$ cat config.mk
export PLATFORM = ihp-sg13g2
export DESIGN_NAME = clk_div_multi
export DESIGN_NICKNAME = d
export VERILOG_FILES = /design/src/rtl/clk_div_pkg.sv /design/src/rtl/clk_div_chan.sv /design/src/rtl/clk_div_multi.sv
export SDC_FILE = /design/constraint.sdc
export NUM_CORES = 1
export LEC_CHECK = 0
export BUFFER_PORTS_ARGS = -buffer_cell sg13g2_buf_2
export CAP_MARGIN = 20
export CORE_UTILIZATION = 36
export DETAILED_ROUTE_END_ITERATION = 10
export PLACE_DENSITY = 0.55
export SYNTH_ARGS = -nofsm -noshare
export SYNTH_HDL_FRONTEND = slang
export SYNTH_SLANG_ARGS = --single-unit
$ cat constraint.sdc
create_clock -name clk_in -period 2.9 [get_ports clk_in]
set_input_delay 0.29 -clock clk_in [delete_from_list [all_inputs] [get_ports clk_in]]
set_output_delay 0.29 -clock clk_in [all_outputs]
set_load 0.01 [all_outputs]
$ cat src/rtl/clk_div_pkg.sv
// Shared constants and helpers for the multi-channel fan-controller clock divider.
// The ratio constants assume the fan controller's 50 MHz system clock.
package clk_div_pkg;

    localparam int CNT_W_DFLT       = 32;
    localparam int DEFAULT_DIV_DFLT = 1000;

    localparam int DIV_MAX_CH  = 16;
    localparam int DIV_MAX_W   = 64;
    localparam int DIV_BUS_MAX = DIV_MAX_CH * DIV_MAX_W;

    localparam int unsigned SYS_CLK_HZ = 50_000_000;
    localparam int unsigned DIV_100HZ  = SYS_CLK_HZ / 100;
    localparam int unsigned DIV_1KHZ   = SYS_CLK_HZ / 1_000;
    localparam int unsigned DIV_25KHZ  = SYS_CLK_HZ / 25_000;

    // Returns channel ch's slice of a flattened divisor bus; the caller narrows it to its width.
    function automatic logic [DIV_MAX_W-1:0] div_slice(
        input logic [DIV_BUS_MAX-1:0] bus,
        input int                     ch,
        input int                     w
    );
        return DIV_MAX_W'(bus >> (ch * w));
    endfunction

endpackage

$ cat src/rtl/clk_div_chan.sv
// One divider channel: period counter, active/pending divisor and registered
// tick / square-wave outputs. Divisor changes are applied only at a period boundary.
module clk_div_chan
    import clk_div_pkg::*;
#(
    parameter int               CNT_W   = CNT_W_DFLT,
    parameter logic [CNT_W-1:0] RST_DIV = CNT_W'(DEFAULT_DIV_DFLT)
) (
    input  logic             clk_in,
    input  logic             rst_n,
    input  logic             sync_clr,
    input  logic [CNT_W-1:0] div_val,
    input  logic             div_load,
    output logic             tick,
    output logic             clk_out,
    output logic             pend
);

    logic [CNT_W-1:0] cnt;
    logic [CNT_W-1:0] act;
    logic [CNT_W-1:0] nxt;
    logic             pv;

    logic             act_nz;
    logic [CNT_W-1:0] last;
    logic             wrap;
    logic             hi_half;
    logic             tick_p1;
    logic             clk_p1;

    // act-1 is only formed for a nonzero divisor so the compare never sees an underflow.
    assign act_nz  = (act != '0);
    assign last    = act_nz ? (act - CNT_W'(1)) : '0;
    assign wrap    = act_nz && (cnt == last);
    assign hi_half = (act > CNT_W'(1)) && (cnt >= (act >> 1));

    always_ff @(posedge clk_in or negedge rst_n) begin
        if (!rst_n) begin
            cnt     <= '0;
            act     <= RST_DIV;
            nxt     <= '0;
            pv      <= 1'b0;
            tick_p1 <= 1'b0;
            clk_p1  <= 1'b0;
        end else begin
            if (div_load) begin
                nxt <= div_val;
            end

            if (sync_clr || wrap) begin
                // A load landing on the boundary bypasses nxt and takes effect right here.
                if (div_load) begin
                    act <= div_val;
                end else if (pv) begin
                    act <= nxt;
                end
                cnt <= '0;
                pv  <= 1'b0;
            end else if (!act_nz) begin
                // Disabled channel: a pending divisor goes live without waiting for a wrap.
                if (pv) begin
                    act <= nxt;
                end
                cnt <= '0;
                pv  <= div_load;
            end else begin
                cnt <= cnt + CNT_W'(1);
                if (div_load) begin
                    pv <= 1'b1;
                end
            end

            // ---- output stage p1 ----
            tick_p1 <= !sync_clr && wrap;
            clk_p1  <= !sync_clr && hi_half;
        end
    end

    assign tick    = tick_p1;
    assign clk_out = clk_p1;
    assign pend    = pv;

endmodule

$ cat src/rtl/clk_div_multi.sv
// Multi-channel programmable clock divider: NUM_CH independent channels sharing
// one clock, with a global sync_clr that realigns every channel to count zero.
module clk_div_multi
    import clk_div_pkg::*;
#(
    parameter int              NUM_CH      = 4,
    parameter int              CNT_W       = CNT_W_DFLT,
    parameter longint unsigned DEFAULT_DIV = DEFAULT_DIV_DFLT
) (
    input  logic                    clk_in,
    input  logic                    rst_n,
    input  logic [NUM_CH*CNT_W-1:0] div_in,
    input  logic [NUM_CH-1:0]       div_load,
    input  logic                    sync_clr,
    output logic [NUM_CH-1:0]       tick,
    output logic [NUM_CH-1:0]       clk_out,
    output logic [NUM_CH-1:0]       pend
);

    if (NUM_CH < 1 || NUM_CH > DIV_MAX_CH) begin : g_bad_num_ch
        $error("clk_div_multi: NUM_CH must be in 1..%0d", DIV_MAX_CH);
    end
    if (CNT_W < 1 || CNT_W > DIV_MAX_W) begin : g_bad_cnt_w
        $error("clk_div_multi: CNT_W must be in 1..%0d", DIV_MAX_W);
    end

    logic [DIV_BUS_MAX-1:0] div_bus;
    logic [NUM_CH-1:0]      clr_fan;

    assign div_bus = DIV_BUS_MAX'(div_in);
    assign clr_fan = {NUM_CH{sync_clr}};

    for (genvar i = 0; i < NUM_CH; i++) begin : g_ch
        logic [CNT_W-1:0] div_val;

        assign div_val = CNT_W'(div_slice(div_bus, i, CNT_W));

        clk_div_chan #(
            .CNT_W   (CNT_W),
            .RST_DIV (CNT_W'(DEFAULT_DIV))
        ) u_chan (
            .clk_in   (clk_in),
            .rst_n    (rst_n),
            .sync_clr (clr_fan[i]),
            .div_val  (div_val),
            .div_load (div_load[i]),
            .tick     (tick[i]),
            .clk_out  (clk_out[i]),
            .pend     (pend[i])
        );
    end

endmodule

-- After elaboration in Yosys (flattened, before gate mapping)
Cells that the tools add are included.
- input bits: 135
- bits in registers: 396
- magnitude comparators: 8
- muxes and demuxes: 40
- equal/unequal tests: 12
- $add $sub $neg: 8
- reductions and logical operators: 25
- operators with widths (operator ; count):
    32-bit two-way mux ; 28
    32-bit by 1-bit adder with 32-bit output, second input constant ; 4
    32-bit == test ; 4
    32-bit by 31-bit greater-or-equal comparator with 1-bit output ; 4
    32-bit by 1-bit greater-than comparator with 1-bit output, second input constant ; 4
    32-bit nonzero test ; 4
    32-bit by 1-bit subtractor with 32-bit output, second input constant ; 4
    1-bit logical AND ; 16
    1-bit two-way mux ; 12
    3-bit != test, second input constant ; 4
    2-bit != test, second input constant ; 4
    1-bit logical OR ; 4
    1-bit logical NOT ; 1

-- Longest topological paths before layout
Gate-level depths: netlist of run 1.
- depth after elaboration: 6
- depth in mapped cells: 19
- depth with buffers taken out: 11

-- Modules after synthesis
A second synthesis of run 1 with hierarchy kept.
- cells, all modules: 3296
- area, all modules: 49534.0 µm²
- by module, submodules not included (module ; times used ; area each (µm²) ; cells an instance ; sequential area each (µm²)):
    clk_div_chan ; 4 ; 12383.5 ; 824 ; 4849.9

-- Worst setup path before layout of run 1
Ideal clock, no wire load.
- path kind: flip-flop to flip-flop
- start: reg g_ch[2].u_chan.act[16]
- end: reg g_ch[2].u_chan.act[21]
- data required time: 2.778 ns
- buffers on the path: 6
- path slack: 0.549 ns
- arrival time: 2.229 ns
- library setup time: 0.122 ns
- period minus slack after synthesis: 2.351 ns
- stages on the path, launching flop included: 18
- cells stage by stage: dfrbpq_1 -> buf_16 -> nor4_2 -> and4_1 -> buf_8 -> and4_1 -> buf_8 -> mux2_1 -> a221oi_1 -> and4_1 -> nand4_1 -> o21ai_1 -> buf_8 -> nand2_2 -> buf_8 -> buf_16 -> mux2_1 -> mux2_1
- word-level cells in the longest chain between the ends: 6
- elaborated cells between the ends (all ways): 8
- RTL lines (element ; line ; text):
    start, declared ; clk_div_chan.sv:20 ; logic [CNT_W-1:0] act;
    start signal, assigned ; clk_div_chan.sv:53 ; act <= div_val;
    start signal, assigned ; clk_div_chan.sv:55 ; act <= nxt;
    start signal, assigned ; clk_div_chan.sv:62 ; act <= nxt;
    32-bit by 1-bit subtractor with 32-bit output or 32-bit nonzero test (tied branches) ; clk_div_chan.sv:33, clk_div_chan.sv:32 ;
    32-bit two-way mux ; clk_div_chan.sv:33 ; assign last = act_nz ? (act - CNT_W'(1)) : '0;
    32-bit == test ; clk_div_chan.sv:34 ; assign wrap = act_nz && (cnt == last);
    1-bit logical AND ; clk_div_chan.sv:34 ;
    1-bit logical OR ; clk_div_chan.sv:50 ; if (sync_clr || wrap) begin
    2-bit != test (no line) or 32-bit two-way mux (tied branches) ; - ;
Several ways; a longest one is shown, not always the timed one.
A chain may end at the register's enable or synchronous reset.

-- Worst setup path in the final report of run 1
- start: reg g_ch[0].u_chan.act[1]
- end: reg g_ch[0].u_chan.act[12]
- word-level cells in the longest chain between the ends: 6
- elaborated cells between the ends (all ways): 8
- RTL lines (element ; line):
    start, declared ; clk_div_chan.sv:20
    start signal, assigned ; clk_div_chan.sv:53
    start signal, assigned ; clk_div_chan.sv:55
    start signal, assigned ; clk_div_chan.sv:62
    32-bit by 1-bit subtractor with 32-bit output or 32-bit nonzero test (tied branches) ; clk_div_chan.sv:33, clk_div_chan.sv:32
    32-bit two-way mux ; clk_div_chan.sv:33
    32-bit == test ; clk_div_chan.sv:34
    1-bit logical AND ; clk_div_chan.sv:34
    1-bit logical OR ; clk_div_chan.sv:50
    2-bit != test (no line) or 32-bit two-way mux (tied branches) ; -
Several ways; a longest one is shown, not always the timed one.

==> reports/metrics.yaml, run 1 <==
dr_total_vias: 21200
ant_nets: 0
hold_path.class: "in2reg"
p_seq_share_pct: 53.7
fmax_mhz: 366
power_density_nw_per_um2: 293
synthTopCellsByCount: "dfrbpq_1 (396), mux2_1 (361), nor2_1 (275)"
finalCritPeriodShare_pct: 94.3
fin_nets: 3422
cts_tree: "done"
ir_drop_mv: 6.09
worstPathCellList: "or3_1 > buf_1 > or3_1 > buf_2 > o21ai_1 > xnor2_1 > nand4_1 > a221oi_1 > nand4_1 > buf_4 > a21oi_2 > buf_8 > buf_1 > mux2_1 > a22oi_1"
die_w_um: 408
post_layout_nonfiller_instances: 3295
routed_wl_mm: 99.4
drt_iter0_drc: 1045
hp-start: "div_in[102]"
clock_latency_ns: 0.30
whs_path_depth: 3
crit_family: "simple AND/OR/NAND/NOR gates"
period_needed_ns: 2.73
clock-root-buffer: "buf_16"
drive_gt1_share_pct: 9.66
yosysWarnings: 1
clkTransAtPathRegs_ns: 0.03
clk_path_buf_depth: 3
dp_hpwl_mm: 78.6
syn_nets: 3300
tap_cells: 0
rsz0062_at_grt: "false"
vias_per_cell: 6.44
route.detailed.drc: 0
slew_violations: 0
finalSetupViolCount: 0
hold_violations: 0
switchingPower_mw: 3.14
crit_path_top_delay_cell: "o21ai_1"
worst_pin_slew_ns: 0.422
start_util_pct: 36.3
grt_max_degree: 9
track_usage_pct: 7.67
ys_seq_area_share_pct: 38.8
maxCapViolCount: 0
core_area_um2: 138000
critical_path_buf_inv_count: 5
cts.sinks: 396
worstPathArrival_ns: 2.90
fp.dieArea_um2: 166000
p_sw_share_pct: 20.5
r2r_end: "g_ch[0].u_chan.act[12]$_DFFE_PN0P_"
wl_per_cell_um: 30.2
slew-limit-headroom_pct: 83.2
total_power_mw: 15.4
area_delta_synth_final_pct: 5.00
synth_ff_type: "dfrbpq_1"
cts_made_buffers: 59
rows: 98
worstPathRequired_ns: 3.07
die_h_um: 408
port_buffers: 146
hold_end: "g_ch[3].u_chan.nxt[6]$_DFFE_PN0P_"
place_inst: 3218
r2r_start: "g_ch[0].u_chan.act[1]$_DFFE_PN0P_"
cpPeakStageDelay_ns: 0.25
status: "finished, final reports clean"
post-synth-top-count-cell: "dfrbpq_1"
cp-end-kind: "flip-flop"
syn_area_um2: 50000
reg2regPathDepth: 15
syn_area_per_cell_um2: 15.8
critical_path_class: "reg2reg"
ys_ff_latch: 396
htree_levels: 3
num_io_pins: 147
synthDominantCellAreaShare_pct: 38.8
clock_power_share_pct: 32.4
synth.distinct_cells: 37
critPathMaxFanout: 8
r2r_slack_ns: 0.17
place_congestion: 0.495
cp-start-kind: "flip-flop"
fin_skew_ns: 0.0115
grt_pass1_vias: 22100
internal_power_mw: 12.2
antenna_found_initial: 2
combPwrFrac_pct: 13.9
fin_tns_setup_ns: 0
synth_top_area_cell: "dfrbpq_1"
firstDrtPassIters: 5
fanout_violations: 0
synthesis.instances: 3165
synth_area_leaders: "dfrbpq_1 (39%), mux2_1 (13%), xnor2_1 (5.2%)"
p_leak_nw: 5610
overflow: 0
grt_pass1_wl_mm: 154
per-layer routing:
metal | up-vias | wire length [um] | track usage, % | share of wire [%]
Metal1 | 11200 | - | - | -
Metal2 | 9710 | 51900 | 18.2 | 52
Metal3 | 341 | 45500 | 12.9 | 46
Metal4 | 0 | 2070 | 0.0679 | 2.1
Metal5 | - | 0 | 0 | 0
per-stage QoR:
stage / cell area (um2) / setup WS [ns] / hold WS [ns] / util, %
after floorplan: 50000 / 0.549 / 0.271 / -
after global placement: 49300 / -0.0354 / 0.288 / 35.8
after detailed placement: 49300 / 0.0592 / 0.287 / 35.8
after CTS: 52300 / 0.0423 / 0.0763 / 38.0
after global routing: 52500 / 0.00614 / 0.0715 / 38.1
final: 52500 / 0.165 / 0.167 / 38.1
registers in the layout, indices dropped and copies added (netlist names):
register and cells:
g_ch.u_chan.act 128, g_ch.u_chan.nxt 128, g_ch.u_chan.cnt 128, g_ch.u_chan.tick 4, g_ch.u_chan.clk_out 4, g_ch.u_chan.pend 4
worst min-delay path, cell delays in order:
cell and delay (ns):
buf_2 0.06, nand2_1 0.04, o21ai_1 0.04
cell usage in the layout (no fill, tap or decap), types with 13 or more instances in the layout:
cell / n
a21oi_1: 102
nand3b_1: 18
or3_1: 31
or2_1: 30
buf_2: 178
buf_16: 65
nand3_1: 92
nor2b_1: 80
inv_1: 199
xnor2_1: 179
buf_4: 13
nand2_1: 168
o21ai_1: 154
a21o_1: 23
nor4_2: 24
mux2_1: 361
nor4_1: 70
nor3_1: 72
xor2_1: 86
a22oi_1: 71
and2_1: 57
nor2_1: 275
nand4_1: 73
nand2b_1: 62
a221oi_1: 42
dfrbpq_1: 394
and4_1: 22
buf_1: 289
what timing repair did:
| action | in CTS | in global routing |
|---|---|---|
| hold buffers | 0 | 0 |
| resized for setup | 0 | 11 |
| endpoints found under the hold margin | 0 | 0 |
| setup endpoints to repair | 0 | 81 |
| setup buffers | 0 | 8 |
cells by family (layout without fill, tap and decap cells):
family / count (synthesis) / in the layout / share of synthesized area (%)
compound gates: 395 / 395 / 8.08
xor+xnor: 265 / 265 / 7.70
simple gates: 1121 / 1121 / 20.8
mux: 361 / 361 / 13.1
buf+inv: 627 / 754 / 11.5
other cells: 0 / 3 / 0
flops: 396 / 396 / 38.8
worst max path at each step:
stage                                       start                                  to  slack (ns)  cells past startpoint
5_1_grt         g_ch[0].u_chan.act[0]$_DFFE_PN0P_  g_ch[0].u_chan.act[17]$_DFFE_PN0P_       0.006                     16
4_1_cts        g_ch[2].u_chan.act[16]$_DFFE_PN0P_   g_ch[2].u_chan.act[5]$_DFFE_PN1P_        0.04                     13
3_3_place_gp   g_ch[2].u_chan.act[16]$_DFFE_PN0P_   g_ch[2].u_chan.act[5]$_DFFE_PN1P_       -0.04                     13
3_5_place_dp   g_ch[2].u_chan.act[16]$_DFFE_PN0P_   g_ch[2].u_chan.act[5]$_DFFE_PN1P_        0.06                     13
6_report        g_ch[0].u_chan.act[1]$_DFFE_PN0P_  g_ch[0].u_chan.act[12]$_DFFE_PN0P_        0.17                     15
2_1_floorplan  g_ch[2].u_chan.act[16]$_DFFE_PN0P_  g_ch[2].u_chan.act[21]$_DFFE_PN0P_        0.55                     17
power groups by stage:
stage / clock [mW] / sequential (mW) / combinational [mW]
6_report: 4.98 / 8.24 / 2.14
5_1_grt: 5.24 / 8.29 / 2.36
4_1_cts: 5.03 / 8.24 / 2.14
3_5_place_dp: 0 / 8.29 / 2.13
3_3_place_gp: 0 / 8.29 / 2.12
2_1_floorplan: 0 / 8.05 / 1.92
area by class of cell:
type | count | area, um2
fill | 8688 | 85300
multi-input combinational | 2142 | 24900
sequential | 396 | 19400
timing repair buffer | 489 | 4110
clock buffer | 65 | 2950
inverter | 199 | 1080
antenna | 3 | 16.3
clock inverter | 1 | 10.9
No activity file was read; power rests on OpenSTA's default activity.
==> run 2: changes to the inputs <==
--- a/config.mk
+++ b/config.mk
@@ -10,6 +10,7 @@
 export CORE_UTILIZATION = 36
 export DETAILED_ROUTE_END_ITERATION = 10
 export PLACE_DENSITY = 0.55
+export RECOVER_POWER = 50
 export SYNTH_ARGS = -nofsm -noshare
 export SYNTH_HDL_FRONTEND = slang
 export SYNTH_SLANG_ARGS = --single-unit
==> run 2 against run 1 <==
  * Global-route usage did not move
  * Setup slack barely moved
  * Routed wire length barely moved
  * Total power barely moved
  * Combinational power barely moved
  * Register-to-register slack barely moved
  * Final cell count barely moved
  * Critical path type unchanged
==> reports/metrics.yaml, run 2 (same netlist as run 1, synthesis figures left out) <==
ir_drop_mv: 6.05  # was 6.09 mV
drt_iter0_drc: 1070  # was 1045
hold_path.class: "in2reg"  # unchanged
hp-start: "div_in[102]"  # unchanged
firstDrtPassIters: 5  # unchanged
grt_max_degree: 9  # unchanged
place_inst: 3218  # unchanged
fp.dieArea_um2: 166000  # unchanged
finalSetupViolCount: 0  # unchanged
start_util_pct: 36.3  # unchanged
fanout_violations: 0  # unchanged
post-route-cell-area_um2: 52400  # was 52500 um2
route.detailed.drc: 0  # unchanged
worst_pin_slew_ns: 0.445  # was 0.422 ns
clk_path_buf_depth: 3  # unchanged
crit_path_top_delay_cell: "o21ai_1"  # unchanged
cts.sinks: 396  # unchanged
hold_buffers: 0  # unchanged
grt_pass1_vias: 22100  # unchanged
critPathMaxFanout: 8  # unchanged
num_io_pins: 147  # unchanged
die_h_um: 408  # unchanged
status: "finished, final reports clean"  # unchanged
crit_cells: 15  # unchanged
cp-end-kind: "flip-flop"  # unchanged
p_leak_nw: 5610  # about the same
critical_path_buf_inv_count: 5  # unchanged
antenna_found_initial: 2  # unchanged
power_density_nw_per_um2: 293  # about the same
crit_family: "simple AND/OR/NAND/NOR gates"  # unchanged
post_layout_nonfiller_instances: 3294  # was 3295
worstPathArrival_ns: 2.90  # about the same
hold_violations: 0  # unchanged
worstPathCellList: "or3_1 > buf_1 > or3_1 > buf_2 > o21ai_1 > xnor2_1 > nand4_1 > a221oi_1 > nand4_1 > buf_4 > a21oi_2 > buf_8 > buf_1 > mux2_1 > a22oi_1"  # unchanged
slew-limit-headroom_pct: 82.3  # was 83.2%
grt_pass1_wl_mm: 154  # unchanged
finalCritPeriodShare_pct: 94.3  # about the same
rsz0062_at_grt: "false"  # unchanged
drive_gt1_share_pct: 8.99  # was 9.66%
place_congestion: 0.495  # unchanged
core_area_um2: 138000  # unchanged
clock_latency_ns: 0.30  # about the same
routed_wl_mm: 99.4  # about the same
die_w_um: 408  # unchanged
endpoint: "g_ch[0].u_chan.act[12]$_DFFE_PN0P_"  # unchanged
r2r_end: "g_ch[0].u_chan.act[12]$_DFFE_PN0P_"  # unchanged
vias_per_cell: 6.44  # about the same
fin_nets: 3422  # unchanged
dp_hpwl_mm: 78.6  # unchanged
htree_levels: 3  # unchanged
crit_start: "g_ch[0].u_chan.act[1]$_DFFE_PN0P_"  # unchanged
fin_skew_ns: 0.0120  # was 0.0115 ns
cts_made_buffers: 59  # unchanged
wl_per_cell_um: 30.2  # about the same
fmax_mhz: 366  # about the same
ant_nets: 0  # unchanged
critical_path_class: "reg2reg"  # unchanged
clock-root-buffer: "buf_16"  # unchanged
period_needed_ns: 2.73  # about the same
clkTransAtPathRegs_ns: 0.03  # about the same
cp-start-kind: "flip-flop"  # unchanged
reg.largest.list: "g_ch.u_chan.act x128, g_ch.u_chan.cnt x128, g_ch.u_chan.nxt x128"  # unchanged
final_common_cell: "dfrbpq_1"  # unchanged
reg2regPathDepth: 15  # unchanged
place_area_um2: 49300  # unchanged
dr_total_vias: 21200  # about the same
cpPeakStageDelay_ns: 0.24  # was 0.25 ns
track_usage_pct: 7.67  # unchanged
finish.utilization_pct: 38.0  # was 38.1%
rows: 98  # unchanged
slew_violations: 0  # unchanged
layout_common_cells: "dfrbpq_1 (394), mux2_1 (361), buf_1 (311), nor2_1 (275), inv_1 (199)"  # was dfrbpq_1 (394), mux2_1 (361), buf_1 (289), nor2_1 (275), inv_1 (199)
r2r_start: "g_ch[0].u_chan.act[1]$_DFFE_PN0P_"  # unchanged
cts_tree: "done"  # unchanged
tap_cells: 0  # unchanged
overflow: 0  # unchanged
area_delta_synth_final_pct: 4.88  # was 5.00%
port_buffers: 146  # unchanged
maxCapViolCount: 0  # unchanged
r2r_slack_ns: 0.17  # about the same
worstPathRequired_ns: 3.07  # about the same
==> run 2: cell count changes in the layout (fill, tap and decap cells not counted), sizes merged <==
cell	before	now
antennanp	3	2
==> run 2: metrics by stage <==
stage	setup TNS, ns	hold WS, ns	worst slack [ns]	total power [mW]
global route	0	0.0715	0.00614	15.9
floorplan	0	0.271	0.549	9.97
detailed placement	0	0.287	0.0592	10.4
global placement	-0.0354	0.288	-0.0354	10.4
CTS	0	0.0763	0.0423	15.4
finish	0	0.166	0.165	15.3
==> run 2: tightest hold or removal path: cells and delay by family <==
kind	cells	cell delay, ns
AO/OA/AOI/OAI	1	0.04
AND/OR/NAND/NOR	1	0.04
buffers and inverters	1	0.06
==> run 2: cell type report <==
cell class	instances	area, um2
Timing Repair Buffer	489	4060
Sequential cell	396	19400
Antenna cell	2	10.9
Fill cell	8697	85400
Clock buffer	65	2950
Inverter	199	1080
Clock inverter	1	10.9
Multi-Input combinational cell	2142	24900
==> run 2: worst min-delay path by stage <==
stage,to,depth (start not counted),slack [ns]
after floorplan,g_ch[1].u_chan.nxt[3]$_DFFE_PN0P_,2,0.27
after global placement,g_ch[3].u_chan.nxt[9]$_DFFE_PN0P_,2,0.29
after detailed placement,g_ch[2].u_chan.nxt[3]$_DFFE_PN0P_,2,0.29
after CTS,g_ch[3].u_chan.nxt[6]$_DFFE_PN0P_,3,0.08
after global routing,g_ch[3].u_chan.nxt[6]$_DFFE_PN0P_,3,0.07
final,g_ch[3].u_chan.nxt[6]$_DFFE_PN0P_,3,0.17
==> run 2: where the power goes <==
part | switching, mW | internal [mW] | total [mW]
registers | 0.318 | 7.92 | 8.24
logic | 1.11 | 1.03 | 2.14
clock network | 1.71 | 3.26 | 4.97
total | 3.14 | 12.2 | 15.3
==> run 2: what timing repair did <==
item / in CTS / in global routing
setup endpoints to repair: 0 / 81
gates resized for setup: 0 / 11
setup buffers: 0 / 8
==> run 2: layer usage <==
metal	wire, um	global-route usage [%]
Metal5	22	0
Metal4	2140	0.0679
Metal3	45400	12.9
Metal2	51800	18.2
